**src/rtl/lb_initiator_pkg.sv**
```systemverilog
// Shared types and constants for the ghostbus local-bus initiator.
package lb_initiator_pkg;

    // Width of the read-latency counter; bounds the legal READ_DELAY range.
    localparam int unsigned LB_CNT_W = 4;

    // READ_DELAY legality limits.
    localparam int unsigned LB_READ_DELAY_MIN = 1;
    localparam int unsigned LB_READ_DELAY_MAX = (1 << LB_CNT_W) - 1;

    typedef enum logic [2:0] {
        IDLE,
        WRITE,
        READ,
        WAIT,
        RESP
    } lb_state_t;

    function automatic bit lb_read_delay_ok(input int unsigned d);
        return (d >= LB_READ_DELAY_MIN) && (d <= LB_READ_DELAY_MAX);
    endfunction

endpackage

```
**src/rtl/lb_initiator_if.sv**
```systemverilog
// Command/response streams plus ghostbus local-bus signals of one initiator.
interface lb_initiator_if #(
    parameter int unsigned AW = 24,
    parameter int unsigned DW = 32
);
    logic          cmd_valid;
    logic          cmd_ready;
    logic          cmd_we;
    logic [AW-1:0] cmd_addr;
    logic [DW-1:0] cmd_wdata;

    logic          rsp_valid;
    logic          rsp_ready;
    logic [DW-1:0] rsp_data;

    logic [AW-1:0] lb_addr;
    logic [DW-1:0] lb_wdata;
    logic          lb_wstb;
    logic          lb_rstb;
    logic [DW-1:0] lb_rdata;

    // The initiator itself.
    modport master (
        input  cmd_valid, cmd_we, cmd_addr, cmd_wdata, rsp_ready, lb_rdata,
        output cmd_ready, rsp_valid, rsp_data, lb_addr, lb_wdata, lb_wstb, lb_rstb
    );

    // Host transport plus bus responders surrounding the initiator.
    modport slave (
        output cmd_valid, cmd_we, cmd_addr, cmd_wdata, rsp_ready, lb_rdata,
        input  cmd_ready, rsp_valid, rsp_data, lb_addr, lb_wdata, lb_wstb, lb_rstb
    );

endinterface

```
**src/rtl/lb_rd_delay.sv**
```systemverilog
// Loadable down-counter with a zero flag; times the read latency of a ghostbus master.
module lb_rd_delay
    import lb_initiator_pkg::*;
#(
    parameter int unsigned W = LB_CNT_W
) (
    input  logic         clk,
    input  logic         rst,
    input  logic         load,
    input  logic [W-1:0] load_val,
    input  logic         dec,
    output logic         done
);

    logic [W-1:0] cnt;

    // Load has priority over decrement; reset parks the counter at zero.
    always_ff @(posedge clk) begin
        if (rst) begin
            cnt <= '0;
        end else if (load) begin
            cnt <= load_val;
        end else if (dec) begin
            cnt <= cnt - W'(1);
        end
    end

    assign done = (cnt == '0);

    // Callers only decrement while done is low, so a wrap past zero means a broken caller.
    a_no_underflow: assert property (@(posedge clk) disable iff (rst) dec |-> !done);

endmodule

```
**src/rtl/lb_initiator.sv**
```systemverilog
// Single-outstanding ghostbus initiator: stream commands in, one-cycle bus strobes out,
// read data returned on a response stream after a fixed READ_DELAY.
module lb_initiator
    import lb_initiator_pkg::*;
#(
    parameter int unsigned AW         = 24,
    parameter int unsigned DW         = 32,
    parameter int unsigned READ_DELAY = 2
) (
    input  logic           clk,
    input  logic           rst,
    lb_initiator_if.master bus,
    output logic           busy
);

    if (!lb_read_delay_ok(READ_DELAY)) begin : g_bad_read_delay
        $error("lb_initiator: READ_DELAY=%0d outside %0d..%0d",
               READ_DELAY, LB_READ_DELAY_MIN, LB_READ_DELAY_MAX);
    end

    localparam logic [LB_CNT_W-1:0] DELAY_LOAD = LB_CNT_W'(READ_DELAY - 1);

    lb_state_t     state;
    logic [AW-1:0] addr_q;
    logic [DW-1:0] wdata_q;
    logic          wstb_q;
    logic          rstb_q;
    logic          rsp_valid_q;
    logic [DW-1:0] rsp_data_q;
    logic          cnt_done;

    lb_rd_delay #(
        .W (LB_CNT_W)
    ) u_rd_delay (
        .clk      (clk),
        .rst      (rst),
        .load     (state == READ),
        .load_val (DELAY_LOAD),
        .dec      ((state == WAIT) && !cnt_done),
        .done     (cnt_done)
    );

    // Transaction FSM; strobes are raised on entry to WRITE/READ so they stay registered.
    always_ff @(posedge clk) begin
        if (rst) begin
            state       <= IDLE;
            addr_q      <= '0;
            wdata_q     <= '0;
            wstb_q      <= 1'b0;
            rstb_q      <= 1'b0;
            rsp_valid_q <= 1'b0;
            rsp_data_q  <= '0;
        end else begin
            wstb_q <= 1'b0;
            rstb_q <= 1'b0;
            unique case (state)
                IDLE: begin
                    if (bus.cmd_valid) begin
                        addr_q <= bus.cmd_addr;
                        if (bus.cmd_we) begin
                            wdata_q <= bus.cmd_wdata;
                            wstb_q  <= 1'b1;
                            state   <= WRITE;
                        end else begin
                            rstb_q  <= 1'b1;
                            state   <= READ;
                        end
                    end
                end
                WRITE: state <= IDLE;
                READ:  state <= WAIT;
                WAIT: begin
                    if (cnt_done) begin
                        rsp_data_q  <= bus.lb_rdata;
                        rsp_valid_q <= 1'b1;
                        state       <= RESP;
                    end
                end
                RESP: begin
                    if (bus.rsp_ready) begin
                        rsp_valid_q <= 1'b0;
                        state       <= IDLE;
                    end
                end
                default: state <= IDLE;
            endcase
        end
    end

    assign bus.cmd_ready = (state == IDLE) && !rst;
    assign busy          = (state != IDLE) && !rst;
    assign bus.lb_addr   = addr_q;
    assign bus.lb_wdata  = wdata_q;
    assign bus.lb_wstb   = wstb_q;
    assign bus.lb_rstb   = rstb_q;
    assign bus.rsp_valid = rsp_valid_q;
    assign bus.rsp_data  = rsp_data_q;

endmodule

```
**src/flat_wrapper.sv**
```systemverilog
// flat-port wrapper written by rule: the top's interface ports become plain ports
module lb_initiator_flat import lb_initiator_pkg::*;
#(
    parameter int unsigned AW         = 24,
    parameter int unsigned DW         = 32,
    parameter int unsigned READ_DELAY = 2
)
  (clk, rst, busy, bus_cmd_valid, bus_cmd_we, bus_cmd_addr, bus_cmd_wdata, bus_rsp_ready, bus_lb_rdata, bus_cmd_ready, bus_rsp_valid, bus_rsp_data, bus_lb_addr, bus_lb_wdata, bus_lb_wstb, bus_lb_rstb);
  lb_initiator_if #(.AW(AW), .DW(DW)) bus_i ();
  input  logic clk;
  input  logic rst;
  output logic busy;
  input wire logic [$bits(bus_i.cmd_valid)-1:0] bus_cmd_valid;
  input wire logic [$bits(bus_i.cmd_we)-1:0] bus_cmd_we;
  input wire logic [$bits(bus_i.cmd_addr)-1:0] bus_cmd_addr;
  input wire logic [$bits(bus_i.cmd_wdata)-1:0] bus_cmd_wdata;
  input wire logic [$bits(bus_i.rsp_ready)-1:0] bus_rsp_ready;
  input wire logic [$bits(bus_i.lb_rdata)-1:0] bus_lb_rdata;
  output wire logic [$bits(bus_i.cmd_ready)-1:0] bus_cmd_ready;
  output wire logic [$bits(bus_i.rsp_valid)-1:0] bus_rsp_valid;
  output wire logic [$bits(bus_i.rsp_data)-1:0] bus_rsp_data;
  output wire logic [$bits(bus_i.lb_addr)-1:0] bus_lb_addr;
  output wire logic [$bits(bus_i.lb_wdata)-1:0] bus_lb_wdata;
  output wire logic [$bits(bus_i.lb_wstb)-1:0] bus_lb_wstb;
  output wire logic [$bits(bus_i.lb_rstb)-1:0] bus_lb_rstb;
  assign bus_i.cmd_valid = bus_cmd_valid;
  assign bus_i.cmd_we = bus_cmd_we;
  assign bus_i.cmd_addr = bus_cmd_addr;
  assign bus_i.cmd_wdata = bus_cmd_wdata;
  assign bus_i.rsp_ready = bus_rsp_ready;
  assign bus_i.lb_rdata = bus_lb_rdata;
  assign bus_cmd_ready = bus_i.cmd_ready;
  assign bus_rsp_valid = bus_i.rsp_valid;
  assign bus_rsp_data = bus_i.rsp_data;
  assign bus_lb_addr = bus_i.lb_addr;
  assign bus_lb_wdata = bus_i.lb_wdata;
  assign bus_lb_wstb = bus_i.lb_wstb;
  assign bus_lb_rstb = bus_i.lb_rstb;
  lb_initiator #(.AW(AW), .DW(DW), .READ_DELAY(READ_DELAY)) u_core (.clk(clk), .rst(rst), .bus(bus_i), .busy(busy));
endmodule
```
**config.mk**
```make
export PLATFORM = ihp-sg13g2
export DESIGN_NAME = lb_initiator_flat
export DESIGN_NICKNAME = d
export VERILOG_FILES = /design/src/rtl/lb_initiator_pkg.sv /design/src/rtl/lb_initiator_if.sv /design/src/rtl/lb_rd_delay.sv /design/src/rtl/lb_initiator.sv /design/src/flat_wrapper.sv
export SDC_FILE = /design/constraint.sdc
export NUM_CORES = 1
export LEC_CHECK = 0
export BUFFER_PORTS_ARGS = -buffer_cell sg13g2_buf_2
export CORE_MARGIN = 17
export CORE_UTILIZATION = 40
export CTS_CLUSTER_DIAMETER = 200
export DETAILED_ROUTE_END_ITERATION = 7
export PLACE_DENSITY = 0.66
export SYNTH_ARGS = -nofsm -noshare
export SYNTH_HDL_FRONTEND = slang
export SYNTH_SLANG_ARGS = --single-unit
```
**constraint.sdc**
```tcl
create_clock -name clk -period 1.42 [get_ports clk]
set_input_delay 0.142 -clock clk [delete_from_list [all_inputs] [get_ports clk]]
set_output_delay 0.142 -clock clk [all_outputs]
set_load 0.005 [all_outputs]
```
After elaboration in Yosys (flattened, before gate mapping) --
Cells that the tools add are included.
Word-level totals: input bits 93, flip-flop bits (word level) 98
Cells by class: bitwise operators 2, multiplexer cells 12, reductions and logical operators 17, add/sub/neg operators 1, eq/ne operators 6
Operators with widths (number):
- $pmux W3 S4 | 1
- $mux W3 | 3
- $reduce_and A3 Y1 | 3
- $eq A3 B2 Y1 const B | 2
- $mux W1 | 6
- $logic_not A4 Y1 | 1
- $ne A2 B2 Y1 const B | 2
- $reduce_and A2 Y1 | 2
- $reduce_bool A2 Y1 | 2
- $sub A4 B1 Y4 const B | 1
- $eq A3 B3 Y1 const B | 1
- $logic_and A1 B1 Y1 | 3
- $logic_not A3 Y1 | 1
- $reduce_bool A3 Y1 | 1
- $reduce_or A3 Y1 | 1
- $logic_not A1 Y1 | 2
- $mux W2 | 1
- $ne A2 B1 Y1 const B | 1
- $not A1 Y1 | 2
- $pmux W1 S2 | 1
- $reduce_or A2 Y1 | 1

Logic depth before layout (Yosys ltp) --
Gate-level depths: netlist of the first run.
word-level depth 5, gate-level depth with buffers 7, gate-level depth less buffers 3

Hierarchy --
Synthesis of the first run repeated with hierarchy kept, for this count alone.
Unflattened totals: cell total of the unflattened synthesis 462, area total of the unflattened synthesis 8404.3 µm²
Modules (own cells, without submodules):
- lb_initiator | cells each 434, instances 1, area each 7948.9 µm², sequential area each 4604.9 µm²
- lb_rd_delay | cells each 28, instances 1, area each 455.4 µm², sequential area each 196.0 µm²

Worst setup path after synthesis of the first run --
Ideal clock, no wire load.
path type register to register, from reg u_core.u_rd_delay.cnt[0], to reg u_core.rsp_data_q[0], in the netlist u_core.bus.rsp_data[0], required time 1.298 ns, path slack 0.354 ns, arrival time 0.944 ns, setup time 0.122 ns, cell stages (with the launch flop) 7, cell sequence dfrbpq_1 > buf_8 > or4_1 > buf_4 > nor2_2 > buf_8 > mux2_1
Between the ends: longest elaborated chain between the ends 2
Ends and longest elaborated chain:
- from (decl) | RTL line lb_rd_delay.sv:15 | logic [W-1:0] cnt;
- from (signal assigned) | RTL line lb_rd_delay.sv:22 | cnt <= load_val;
- from (signal assigned) | RTL line lb_rd_delay.sv:24 | cnt <= cnt - W'(1);
- $logic_not A4 Y1 | RTL line lb_rd_delay.sv:28 | assign done = (cnt == '0);
- $reduce_and A2 Y1 (no line)
- to (signal assigned) | RTL line lb_initiator.sv:74 | rsp_data_q <= bus.lb_rdata;
- to (decl) | RTL line lb_initiator.sv:29 | logic [DW-1:0] rsp_data_q;
No other way between the ends. A chain may end at the register's enable or synchronous reset.

Final worst setup path of the first run --
from reg u_core.state[0], to out bus_cmd_ready
Between the ends: longest elaborated chain between the ends 2
Ends and longest elaborated chain:
- from (decl) | RTL line lb_initiator.sv:23 | lb_state_t state;
- from (signal assigned) | RTL line lb_initiator.sv:46 | state <= IDLE;
- from (signal assigned) | RTL line lb_initiator.sv:63 | state <= WRITE;
- from (signal assigned) | RTL line lb_initiator.sv:66 | state <= READ;
- $logic_not A3 Y1 | RTL line lb_initiator.sv:90 | assign bus.cmd_ready = (state == IDLE) && !rst;
- $logic_and A1 B1 Y1 | RTL line lb_initiator.sv:90
- to (decl) | RTL line flat_wrapper.sv:19 | output wire logic [$bits(bus_i.cmd_ready)-1:0] bus_cmd_ready;
No other way between the ends.

==> impl_metrics.env, run 1 <==
export IMPL_r2r_end="u_core.bus.lb_wdata[1]"
export IMPL_yosys_area_top_type_share=0.5455
export IMPL_dp_hpwl_um=15800
export IMPL_drtAntennaViolNets=0
export IMPL_grt_max_degree=17
export IMPL_crit_required_ns=1.28
export IMPL_fanout_violations=1
export IMPL_nets=887
export IMPL_rows=38
export IMPL_rrSetupSlack_ns=0.18
export IMPL_leakagePower_nw=641.3
export IMPL_fin_crit_sh=0.8919
export IMPL_ys_seq_elements=98
export IMPL_synthTopCellsByCount="131 x nor2b_1, 98 x dfrbpq_1, 62 x mux2_1, 28 x a21oi_1, 28 x o21ai_1"
export IMPL_grt_usage=0.07788
export IMPL_hold_end="u_core.bus.lb_addr[22]"
export IMPL_die_width_um=182.3
export IMPL_port_buffers=185
export IMPL_htree_levels=4
export IMPL_critical_path_top_delay_family="simple AND/OR/NAND/NOR gates"
export IMPL_crit_path_end_kind="primary output"
export IMPL_globalplace_congestion=0.5770
export IMPL_syn_avg_cell_area_sq_um=19.39
export IMPL_crit_chain="or3_2, buf_1, nor2_1, buf_2"
export IMPL_rsz0062_at_grt="false"
export IMPL_vias=3987
export IMPL_coreArea_sq_um=21240
export IMPL_power_density_nw_per_um2=596.7
export IMPL_cp_slowest_cell="or3_2"
export IMPL_drv_slew=0
export IMPL_crit_arrival_ns=1.12
export IMPL_violations="fanout limit"
export IMPL_grt_pass1_wl_um=29060
export IMPL_synth_most_common_cell="nor2b_1"
export IMPL_drt_first_pass_iters=4
export IMPL_grt_ovfl_total=0
export IMPL_grt_pass1_vias=4259
export IMPL_top_level_ports=186
export IMPL_synth_ff_type="dfrbpq_1"
export IMPL_antenna_found_initial=0
export IMPL_setup_violations=0
export IMPL_maxSlewHeadroom=0.9203
export IMPL_cp_max_fo=8
export IMPL_slowest_delay_ns=0.25
export IMPL_skew_ns=0.01818
export IMPL_setup_tns_ns=0
export IMPL_cts_tree="done"
export IMPL_vias_per_cell=4.947
export IMPL_maxCapViolations=0
export IMPL_max_freq_ghz=0.7896
export IMPL_synth_cell_types=29
export IMPL_drive_gt1_frac=0.2717
export IMPL_ctsLongestPathBuffers=2
export IMPL_syn_inst=454
export IMPL_holdPathStages=3
export IMPL_outcome="finished with violations"
export IMPL_critPathKind="reg -> out"
export IMPL_clkSinkCount=98
export IMPL_numCtsBuffers=17
export IMPL_wl_metal3_um=9544
export IMPL_wl_metal2_um=9553
export IMPL_wirelength_um=19420
export IMPL_antenna_cells=0
export IMPL_crit_path_start_kind="register"
export IMPL_post_route_min_period_ns=1.267
export IMPL_ys_warn_count=1
export IMPL_r2r_start="u_core.state[0]"
export IMPL_syn_to_final_growth_pct=39.97
export IMPL_wl_per_cell_um=24.09
export IMPL_hold_class="in -> reg"
export IMPL_worst_path_buf_inv=2
export IMPL_clk_latency_ns=0.30
export IMPL_power_mw=7.352
export IMPL_tightest_slew_ns=0.1998
export IMPL_yosys_area_top_type="dfrbpq_1"
export IMPL_start_util=0.4145
export IMPL_die_area_sq_um=33250
export IMPL_taps=0
export IMPL_r2r_cells=5
export IMPL_hp_start="bus_cmd_addr[22]"
export IMPL_fp_dieH_um=182.3
export IMPL_drt_iter0_markers=154
export IMPL_cts_clk_slew_worst_paths_ns=0.03
export IMPL_synth_area_top_cells="dfrbpq_1 55%, nor2b_1 14%, mux2_1 13%"
export IMPL_ir_worst_vdd_v=0.01139
export IMPL_ys_seq_area_frac=0.5455
export IMPL_hold_violations=0
export IMPL_metal4_wirelength_um=319
export IMPL_cts_root_buffer="buf_8"
export IMPL_synthesis_area_sq_um=8802
export IMPL_drcViolationCount=0
[timing repair]
action                                 4_1_cts  5_1_grt
setup buffers                                0        0
hold buffers                                 0       23
endpoints found under the hold margin        0       23
setup endpoints to repair                    0        2
gates resized for setup                      0        2
[power breakdown]
group | switching [mW] | internal (mW)
registers | 0.0648 | 3.95
logic | 0.370 | 0.423
clock network | 0.828 | 1.72
[logic make-up after synthesis]
kind of cell           Yosys count  synth area share
and+or+nand+nor                182            0.1932
muxes                           64            0.1323
other                            1         0.0008246
AOI/OAI and AO/OA               61           0.06555
DFF                             98            0.5455
buffers and inverters           48           0.06267
[sequential cells by signal (all words and copies together) (netlist names)]
| register | flops |
|---|---|
| u_core.bus.rsp_data | 32 |
| u_core.state | 3 |
| u_core.u_rd_delay.cnt | 4 |
| u_core.bus.rsp_valid | 1 |
| u_core.bus.lb_wstb | 1 |
| u_core.bus.lb_addr | 24 |
| u_core.bus.lb_wdata | 32 |
| u_core.bus.lb_rstb | 1 |
[worst max-delay path by stage]
stage	slack (ns)	from	cells after the start	end
final	0.15	u_core.state[0]	4	bus_cmd_ready
after global routing	0.007	u_core.state[0]	4	bus_cmd_ready
after CTS	0.14	u_core.state[0]	5	busy
after detailed placement	0.18	u_core.state[0]	5	u_core.bus.lb_wdata[26]
after global placement	0.24	u_core.state[0]	5	u_core.bus.lb_wdata[5]
after floorplan	0.35	u_core.u_rd_delay.cnt[0]	6	u_core.bus.rsp_data[0]
[placed cells by master (no fill, tap or decap)]
cell type	synthesis	layout
or4_2	1	1
or2_2	2	2
mux2_1	62	62
nand2b_1	1	1
nor2b_1	131	131
inv_1	5	19
nand3b_1	1	1
a21oi_1	28	28
nor2_1	7	7
buf_1	23	51
nor3_1	2	2
or3_2	1	2
a21o_1	2	2
mux2_2	2	2
or4_1	2	2
nor3_2	1	1
o21ai_1	28	28
buf_16	0	16
nand3_1	24	24
dfrbpq_1	98	98
and3_1	2	2
tiehi	1	98
dlygate4sd3_1	0	23
buf_8	11	2
nor4_1	2	2
a221oi_1	3	3
nor2_2	1	1
buf_2	6	192
and2_1	1	1
or3_1	3	2
[stage by stage]
step | util | worst slack, ns | area [sq um] | hold WS (ns) | cells
after global routing | 0.5801 | 0.007480 | 12320 | 0.02932 | 806
final | 0.5801 | 0.1535 | 12320 | 0.02750 | 806
after detailed placement | 0.5234 | 0.1825 | 11120 | 0.2990 | 752
after floorplan | - | 0.3542 | 9506 | 0.2027 | 551
after global placement | 0.5234 | 0.2359 | 11120 | 0.2970 | 752
after CTS | 0.5623 | 0.1435 | 11940 | 0.001334 | 783
[routing by layer]
layer   GRT usage  part of all wire  up-vias
Metal4          0             0.016        0
Metal5          0                 0        -
Metal3     0.1368              0.49       54
Metal2     0.1789              0.49     1731
Metal1          -                 -     2202
[worst reg2reg max path: stages (launching register included)]
cell,delay [ns]
dfrbpq_1,0.23
nor3_2,0.13
and3_1,0.18
buf_2,0.14
buf_1,0.21
mux2_1,0.21
[final cells by class]
| class | instances | area (sq um) |
|---|---|---|
| Clock buffer | 17 | 749.3 |
| Clock inverter | 14 | 76.20 |
| Fill cell | 1131 | 8916 |
| Inverter | 5 | 27.22 |
| Multi-Input combinational cell | 307 | 3444 |
| Sequential cell | 98 | 4801 |
| Tie cell | 98 | 711.2 |
| Timing Repair Buffer | 267 | 2511 |
(Power assumes the default switching activity.)
==> run 2, diff against run 1 <==
Settings changed: CTS_BUF_LIST set to sg13g2_buf_8.
==> run 2 against run 1 <==
Net effect:
- the run still ends with fanout limit unresolved
- core utilization fell by 3.4 points
- hold slack gained 0.054 ns
- via count decreased by 2.9%
- final area down 5.9%
- die area did not move
- sequential share of layout area increased by 2.4 points
- register-to-register slack better by 0.02 ns
- global-route usage barely moved
- critical path depth grew 1
- sequential cell count did not move
- critical path type is now reg -> reg
- largest power group unchanged
- highest routed layer unchanged
==> impl_metrics.env, run 2 (synthesis gave the netlist of run 1 again) <==
export IMPL_outcome="finished with violations"
export IMPL_violations="fanout limit"
export IMPL_port_buffers=185
export IMPL_leakagePower_nw=662.9
export IMPL_drt_first_pass_iters=4
export IMPL_grt_pass1_wl_um=29150
export IMPL_vias=3872
export IMPL_cts_resized_gates=0
export IMPL_cts_clk_slew_worst_paths_ns=0.03
export IMPL_hold_class="in -> reg"
export IMPL_cts_tree="done"
export IMPL_post_route_min_period_ns=1.221
export IMPL_vias_per_cell=4.945
export IMPL_cts_root_buffer="buf_8"
export IMPL_nets=864
export IMPL_rsz0062_at_grt="false"
export IMPL_antenna_found_initial=0
export IMPL_top_level_ports=186
export IMPL_grt_max_degree=17
export IMPL_p_int_mw=5.234
export IMPL_tightest_slew_ns=0.2005
export IMPL_coreArea_sq_um=21240
export IMPL_die_area_sq_um=33250
export IMPL_start_util=0.4145
export IMPL_critPathLaunch="u_core.state[0]"
export IMPL_grtUsagemetal4=0
export IMPL_seq_power_share=0.630
export IMPL_wirelength_um=19000
export IMPL_maxSlewHeadroom=0.9200
export IMPL_grt_busiest_layer="Metal2"
export IMPL_setup_violations=0
export IMPL_metal4_wirelength_um=158
export IMPL_instances_no_fill=783
export IMPL_clkSinkCount=98
export IMPL_dp_cells=752
export IMPL_drtAntennaViolNets=0
export IMPL_utilization=0.5459
export IMPL_hold_violations=0
export IMPL_crit_path_start_kind="register"
export IMPL_antenna_cells=0
export IMPL_grt_use_metal3=0.1398
export IMPL_wl_metal2_um=9319
export IMPL_htree_levels=4
export IMPL_cp_max_fo=7
export IMPL_comb_power_share=0.118
export IMPL_clk_latency_ns=0.23
export IMPL_grt_ovfl_total=0
export IMPL_final_common_cell="buf_2"
export IMPL_rows=38
export IMPL_wl_per_cell_um=24.26
export IMPL_taps=0
export IMPL_grt_usage=0.07818
export IMPL_fanout_violations=1
export IMPL_cts_hold_buf=0
export IMPL_crit_required_ns=1.53
export IMPL_syn_to_final_growth_pct=31.70
export IMPL_globalplace_congestion=0.5770
export IMPL_p_sw_frac=0.1774
export IMPL_max_freq_ghz=0.8192
export IMPL_drive_gt1_frac=0.2771
export IMPL_p_sw_mw=1.129
export IMPL_clockPowerShare=0.252
export IMPL_ctsLongestPathBuffers=2
export IMPL_ir_worst_vdd_v=0.007426
export IMPL_fill_cells=1206
export IMPL_crit_arrival_ns=1.34
export IMPL_power_mw=6.364
export IMPL_skew_ns=0.003385
export IMPL_fin_crit_sh=0.8596
export IMPL_final_cell_mix="191 x buf_2, 131 x nor2b_1, 98 x dfrbpq_1, 98 x tiehi, 62 x mux2_1"
export IMPL_grt_pass1_vias=4263
export IMPL_hp_start="bus_cmd_addr[21]"
export IMPL_drt_iter0_markers=164
export IMPL_dp_hpwl_um=15800
export IMPL_fp_dieH_um=182.3
export IMPL_critPathKind="reg -> reg"
export IMPL_maxCapViolations=0
export IMPL_r2r_start="u_core.state[0]"
export IMPL_setup_tns_ns=0
export IMPL_numCtsBuffers=17
export IMPL_crit_path_end_kind="register"
export IMPL_gr_usage_metal2=0.1764
export IMPL_power_density_nw_per_um2=549.0
export IMPL_die_width_um=182.3
export IMPL_post_cts_setup_buffer_count=0
export IMPL_drv_slew=0
export IMPL_drcViolationCount=0
export IMPL_wl_metal3_um=9519
==> run 2: cell count changes in the layout (fill, tap and decap cells not counted) <==
cell           before  now
buf_16             16    0
buf_1              51   52
buf_2             192  191
or3_2               2    1
or3_1               2    3
buf_8               2   18
dlygate4sd3_1      23    0
==> run 2: final timing paths <==
check                             to  slack (ns)  cells past startpoint
max          u_core.bus.lb_wdata[26]        0.20                      5
min           u_core.bus.lb_addr[21]        0.08                      3
max reg2reg  u_core.bus.lb_wdata[26]        0.20                      5
min reg2reg   u_core.bus.lb_addr[21]        0.31                      2
==> run 2: through the flow <==
step	setup WS (ns)	hold WS [ns]	cell area, sq um
finish	0.1993	0.08167	11590
global route	0.1141	0.06104	11590
CTS	0.1795	0.06437	11590
detailed placement	0.1825	0.2990	11120
global placement	0.2359	0.2970	11120
floorplan	0.3542	0.2027	9506
==> run 2: worst max-delay path, cell delays in order, from the launching register on <==
cell,delay [ns]
dfrbpq_1,0.23
nor3_2,0.13
and3_1,0.19
buf_2,0.14
buf_1,0.21
mux2_1,0.21
==> run 2: final cells by class <==
class	instances	area, sq um	area share
clock buffers	17	401.0	0.03459
clock inverters	14	76.20	0.006574
inverters	5	27.22	0.002348
multi-input cells	307	3442	0.2969
flip-flops and latches	98	4801	0.4141
tie cells	98	711.2	0.06136
repair buffers	244	2134	0.1841
==> run 2: power by group through the flow <==
| stage | Sequential, mW | Clock [mW] | Combinational, mW |
|---|---|---|---|
| after floorplan | 4.03 | 0 | 0.498 |
| after global placement | 4.05 | 0 | 0.734 |
| after detailed placement | 4.05 | 0 | 0.749 |
| after CTS | 4.01 | 1.66 | 0.752 |
| after global routing | 4.02 | 1.76 | 0.827 |
| final | 4.01 | 1.61 | 0.748 |
==> run 2: routing by layer <==
metal	share of wire	up-vias
Metal1	-	2151
Metal4	0.0083	0
Metal3	0.50	34
Metal5	0	-
Metal2	0.49	1687
==> run 3, diff against run 2 <==
Settings changed: RECOVER_POWER set to 25, TNS_END_PERCENT set to 1.
==> run 3 against run 2 <==
Net effect:
- the flow still finishes with violations (fanout limit)
- clock skew hardly changed
- non-clock buffer count did not move
- via count shrank 0.39%
- final area is 0.72% lower
- clock-buffer cell count did not move
- sequential share of layout area increased by 0.30 points
- register-to-register slack about the same
- largest cell class unchanged
==> impl_metrics.env, run 3 (synthesis gave the netlist of run 1 again) <==
export IMPL_p_sw_mw=1.129
export IMPL_clk_latency_ns=0.23
export IMPL_cts_resized_gates=0
export IMPL_seq_power_share=0.631
export IMPL_globalplace_congestion=0.5770
export IMPL_cts_clk_slew_worst_paths_ns=0.03
export IMPL_antenna_found_initial=0
export IMPL_violations="fanout limit"
export IMPL_rrSetupSlack_ns=0.20
export IMPL_crit_arrival_ns=1.34
export IMPL_htree_levels=4
export IMPL_instances_no_fill=783
export IMPL_r2r_end="u_core.bus.lb_wdata[26]"
export IMPL_wl_per_cell_um=24.16
export IMPL_hold_end="u_core.bus.lb_addr[21]"
export IMPL_clockPowerShare=0.253
export IMPL_crit_chain="nor3_2, and3_1, buf_2, buf_1, mux2_1"
export IMPL_clkSinkCount=98
export IMPL_hp_start="bus_cmd_addr[21]"
export IMPL_coreArea_sq_um=21240
export IMPL_drt_iter0_markers=167
export IMPL_p_int_mw=5.222
export IMPL_syn_to_final_growth_pct=30.76
export IMPL_utilization=0.5420
export IMPL_drcViolationCount=0
export IMPL_maxCapViolations=0
export IMPL_fin_area_sq_um=11510
export IMPL_r2r_start="u_core.state[0]"
export IMPL_vias_per_cell=4.926
export IMPL_cp_max_fo=7
export IMPL_maxSlewHeadroom=0.9205
export IMPL_cp_slowest_cell="dfrbpq_1"
export IMPL_dp_cells=752
export IMPL_numCtsBuffers=17
export IMPL_dp_hpwl_um=15800
export IMPL_cts_tree="done"
export IMPL_max_freq_ghz=0.8186
export IMPL_leakagePower_nw=660.4
export IMPL_cts_root_buffer="buf_8"
export IMPL_p_sw_frac=0.1778
export IMPL_vias=3857
export IMPL_hold_slack_ns=0.08183
export IMPL_holdPathStages=3
export IMPL_antenna_cells=0
export IMPL_fp_dieH_um=182.3
export IMPL_rsz0062_at_grt="false"
export IMPL_wirelength_um=18920
export IMPL_start_util=0.4145
export IMPL_tightest_slew_ns=0.1993
export IMPL_grt_ovfl_total=0
export IMPL_cts_hold_buf=0
export IMPL_taps=0
export IMPL_post_route_min_period_ns=1.222
export IMPL_die_area_sq_um=33250
export IMPL_grt_pass1_vias=4263
export IMPL_setup_violations=0
export IMPL_top_level_ports=186
export IMPL_grt_pass1_wl_um=29150
export IMPL_drv_slew=0
export IMPL_fin_crit_sh=0.8602
export IMPL_ir_worst_vdd_v=0.007423
export IMPL_die_width_um=182.3
export IMPL_critPathKind="reg -> reg"
export IMPL_outcome="finished with violations"
export IMPL_critical_path_top_delay_family="buffers and inverters"
export IMPL_fill_cells=1239
export IMPL_power_density_nw_per_um2=552.0
export IMPL_preCtsSetupSlack_ns=0.1825
export IMPL_hold_class="in -> reg"
export IMPL_drt_first_pass_iters=4
export IMPL_critPathLaunch="u_core.state[0]"
export IMPL_slowest_delay_ns=0.23
export IMPL_final_common_cell="buf_2"
export IMPL_grt_max_degree=17
export IMPL_skew_ns=0.002916
export IMPL_comb_power_share=0.116
export IMPL_worst_slack_ns=0.1985
export IMPL_post_cts_setup_buffer_count=0
export IMPL_hold_violations=0
export IMPL_setup_tns_ns=0
export IMPL_crit_path_start_kind="register"
export IMPL_port_buffers=185
export IMPL_grt_usage=0.07818
export IMPL_r2r_cells=5
export IMPL_ctsLongestPathBuffers=2
export IMPL_nets=864
export IMPL_crit_path_end_kind="register"
export IMPL_crit_required_ns=1.53
export IMPL_drive_gt1_frac=0.2184
export IMPL_final_cell_mix="145 x buf_2, 131 x nor2b_1, 98 x buf_1, 98 x dfrbpq_1, 98 x tiehi"
export IMPL_rows=38
export IMPL_worst_path_buf_inv=2
export IMPL_fanout_violations=1
export IMPL_power_mw=6.352
export IMPL_postPlaceCellArea_sq_um=11120
export IMPL_drtAntennaViolNets=0
run 3: how the worst max path moves through the flow:
stage	end	slack, ns	cells after the start
finish	u_core.bus.lb_wdata[26]	0.20	5
global route	u_core.bus.rsp_data[22]	0.11	5
CTS	u_core.bus.lb_wdata[26]	0.18	5
detailed placement	u_core.bus.lb_wdata[26]	0.18	5
global placement	u_core.bus.lb_wdata[5]	0.24	5
floorplan	u_core.bus.rsp_data[0]	0.35	6
run 3: cell type report:
type / count / area, sq um / area share
clock buffer: 17 / 401.0 / 0.03484
clock inverter: 14 / 76.20 / 0.006621
inverter: 5 / 27.22 / 0.002365
multi-input combinational: 307 / 3442 / 0.2991
sequential: 98 / 4801 / 0.4172
tie: 98 / 711.2 / 0.06180
timing repair buffer: 244 / 2050 / 0.1781
run 3: worst reg2reg max path: cells and delay by family, from the launching register on:
kind,cells,stage delay (ns)
buffers and inverters,2,0.36
and+or+nand+nor,2,0.32
DFF,1,0.23
muxes,1,0.21
run 3: power by group through the flow:
stage	clock network, mW	registers, mW	logic, mW
4_1_cts	1.66	4.01	0.752
2_1_floorplan	0	4.03	0.498
5_1_grt	1.76	4.02	0.815
6_report	1.61	4.01	0.736
3_3_place_gp	0	4.05	0.734
3_5_place_dp	0	4.05	0.749
run 3: per-layer routing:
layer | up-vias | global-route usage | share of wire | wire [um]
Metal5 | - | 0 | 0 | 0
Metal1 | 2150 | - | - | -
Metal2 | 1677 | 0.1764 | 0.49 | 9253
Metal3 | 30 | 0.1398 | 0.50 | 9521
Metal4 | 0 | 0 | 0.0078 | 147
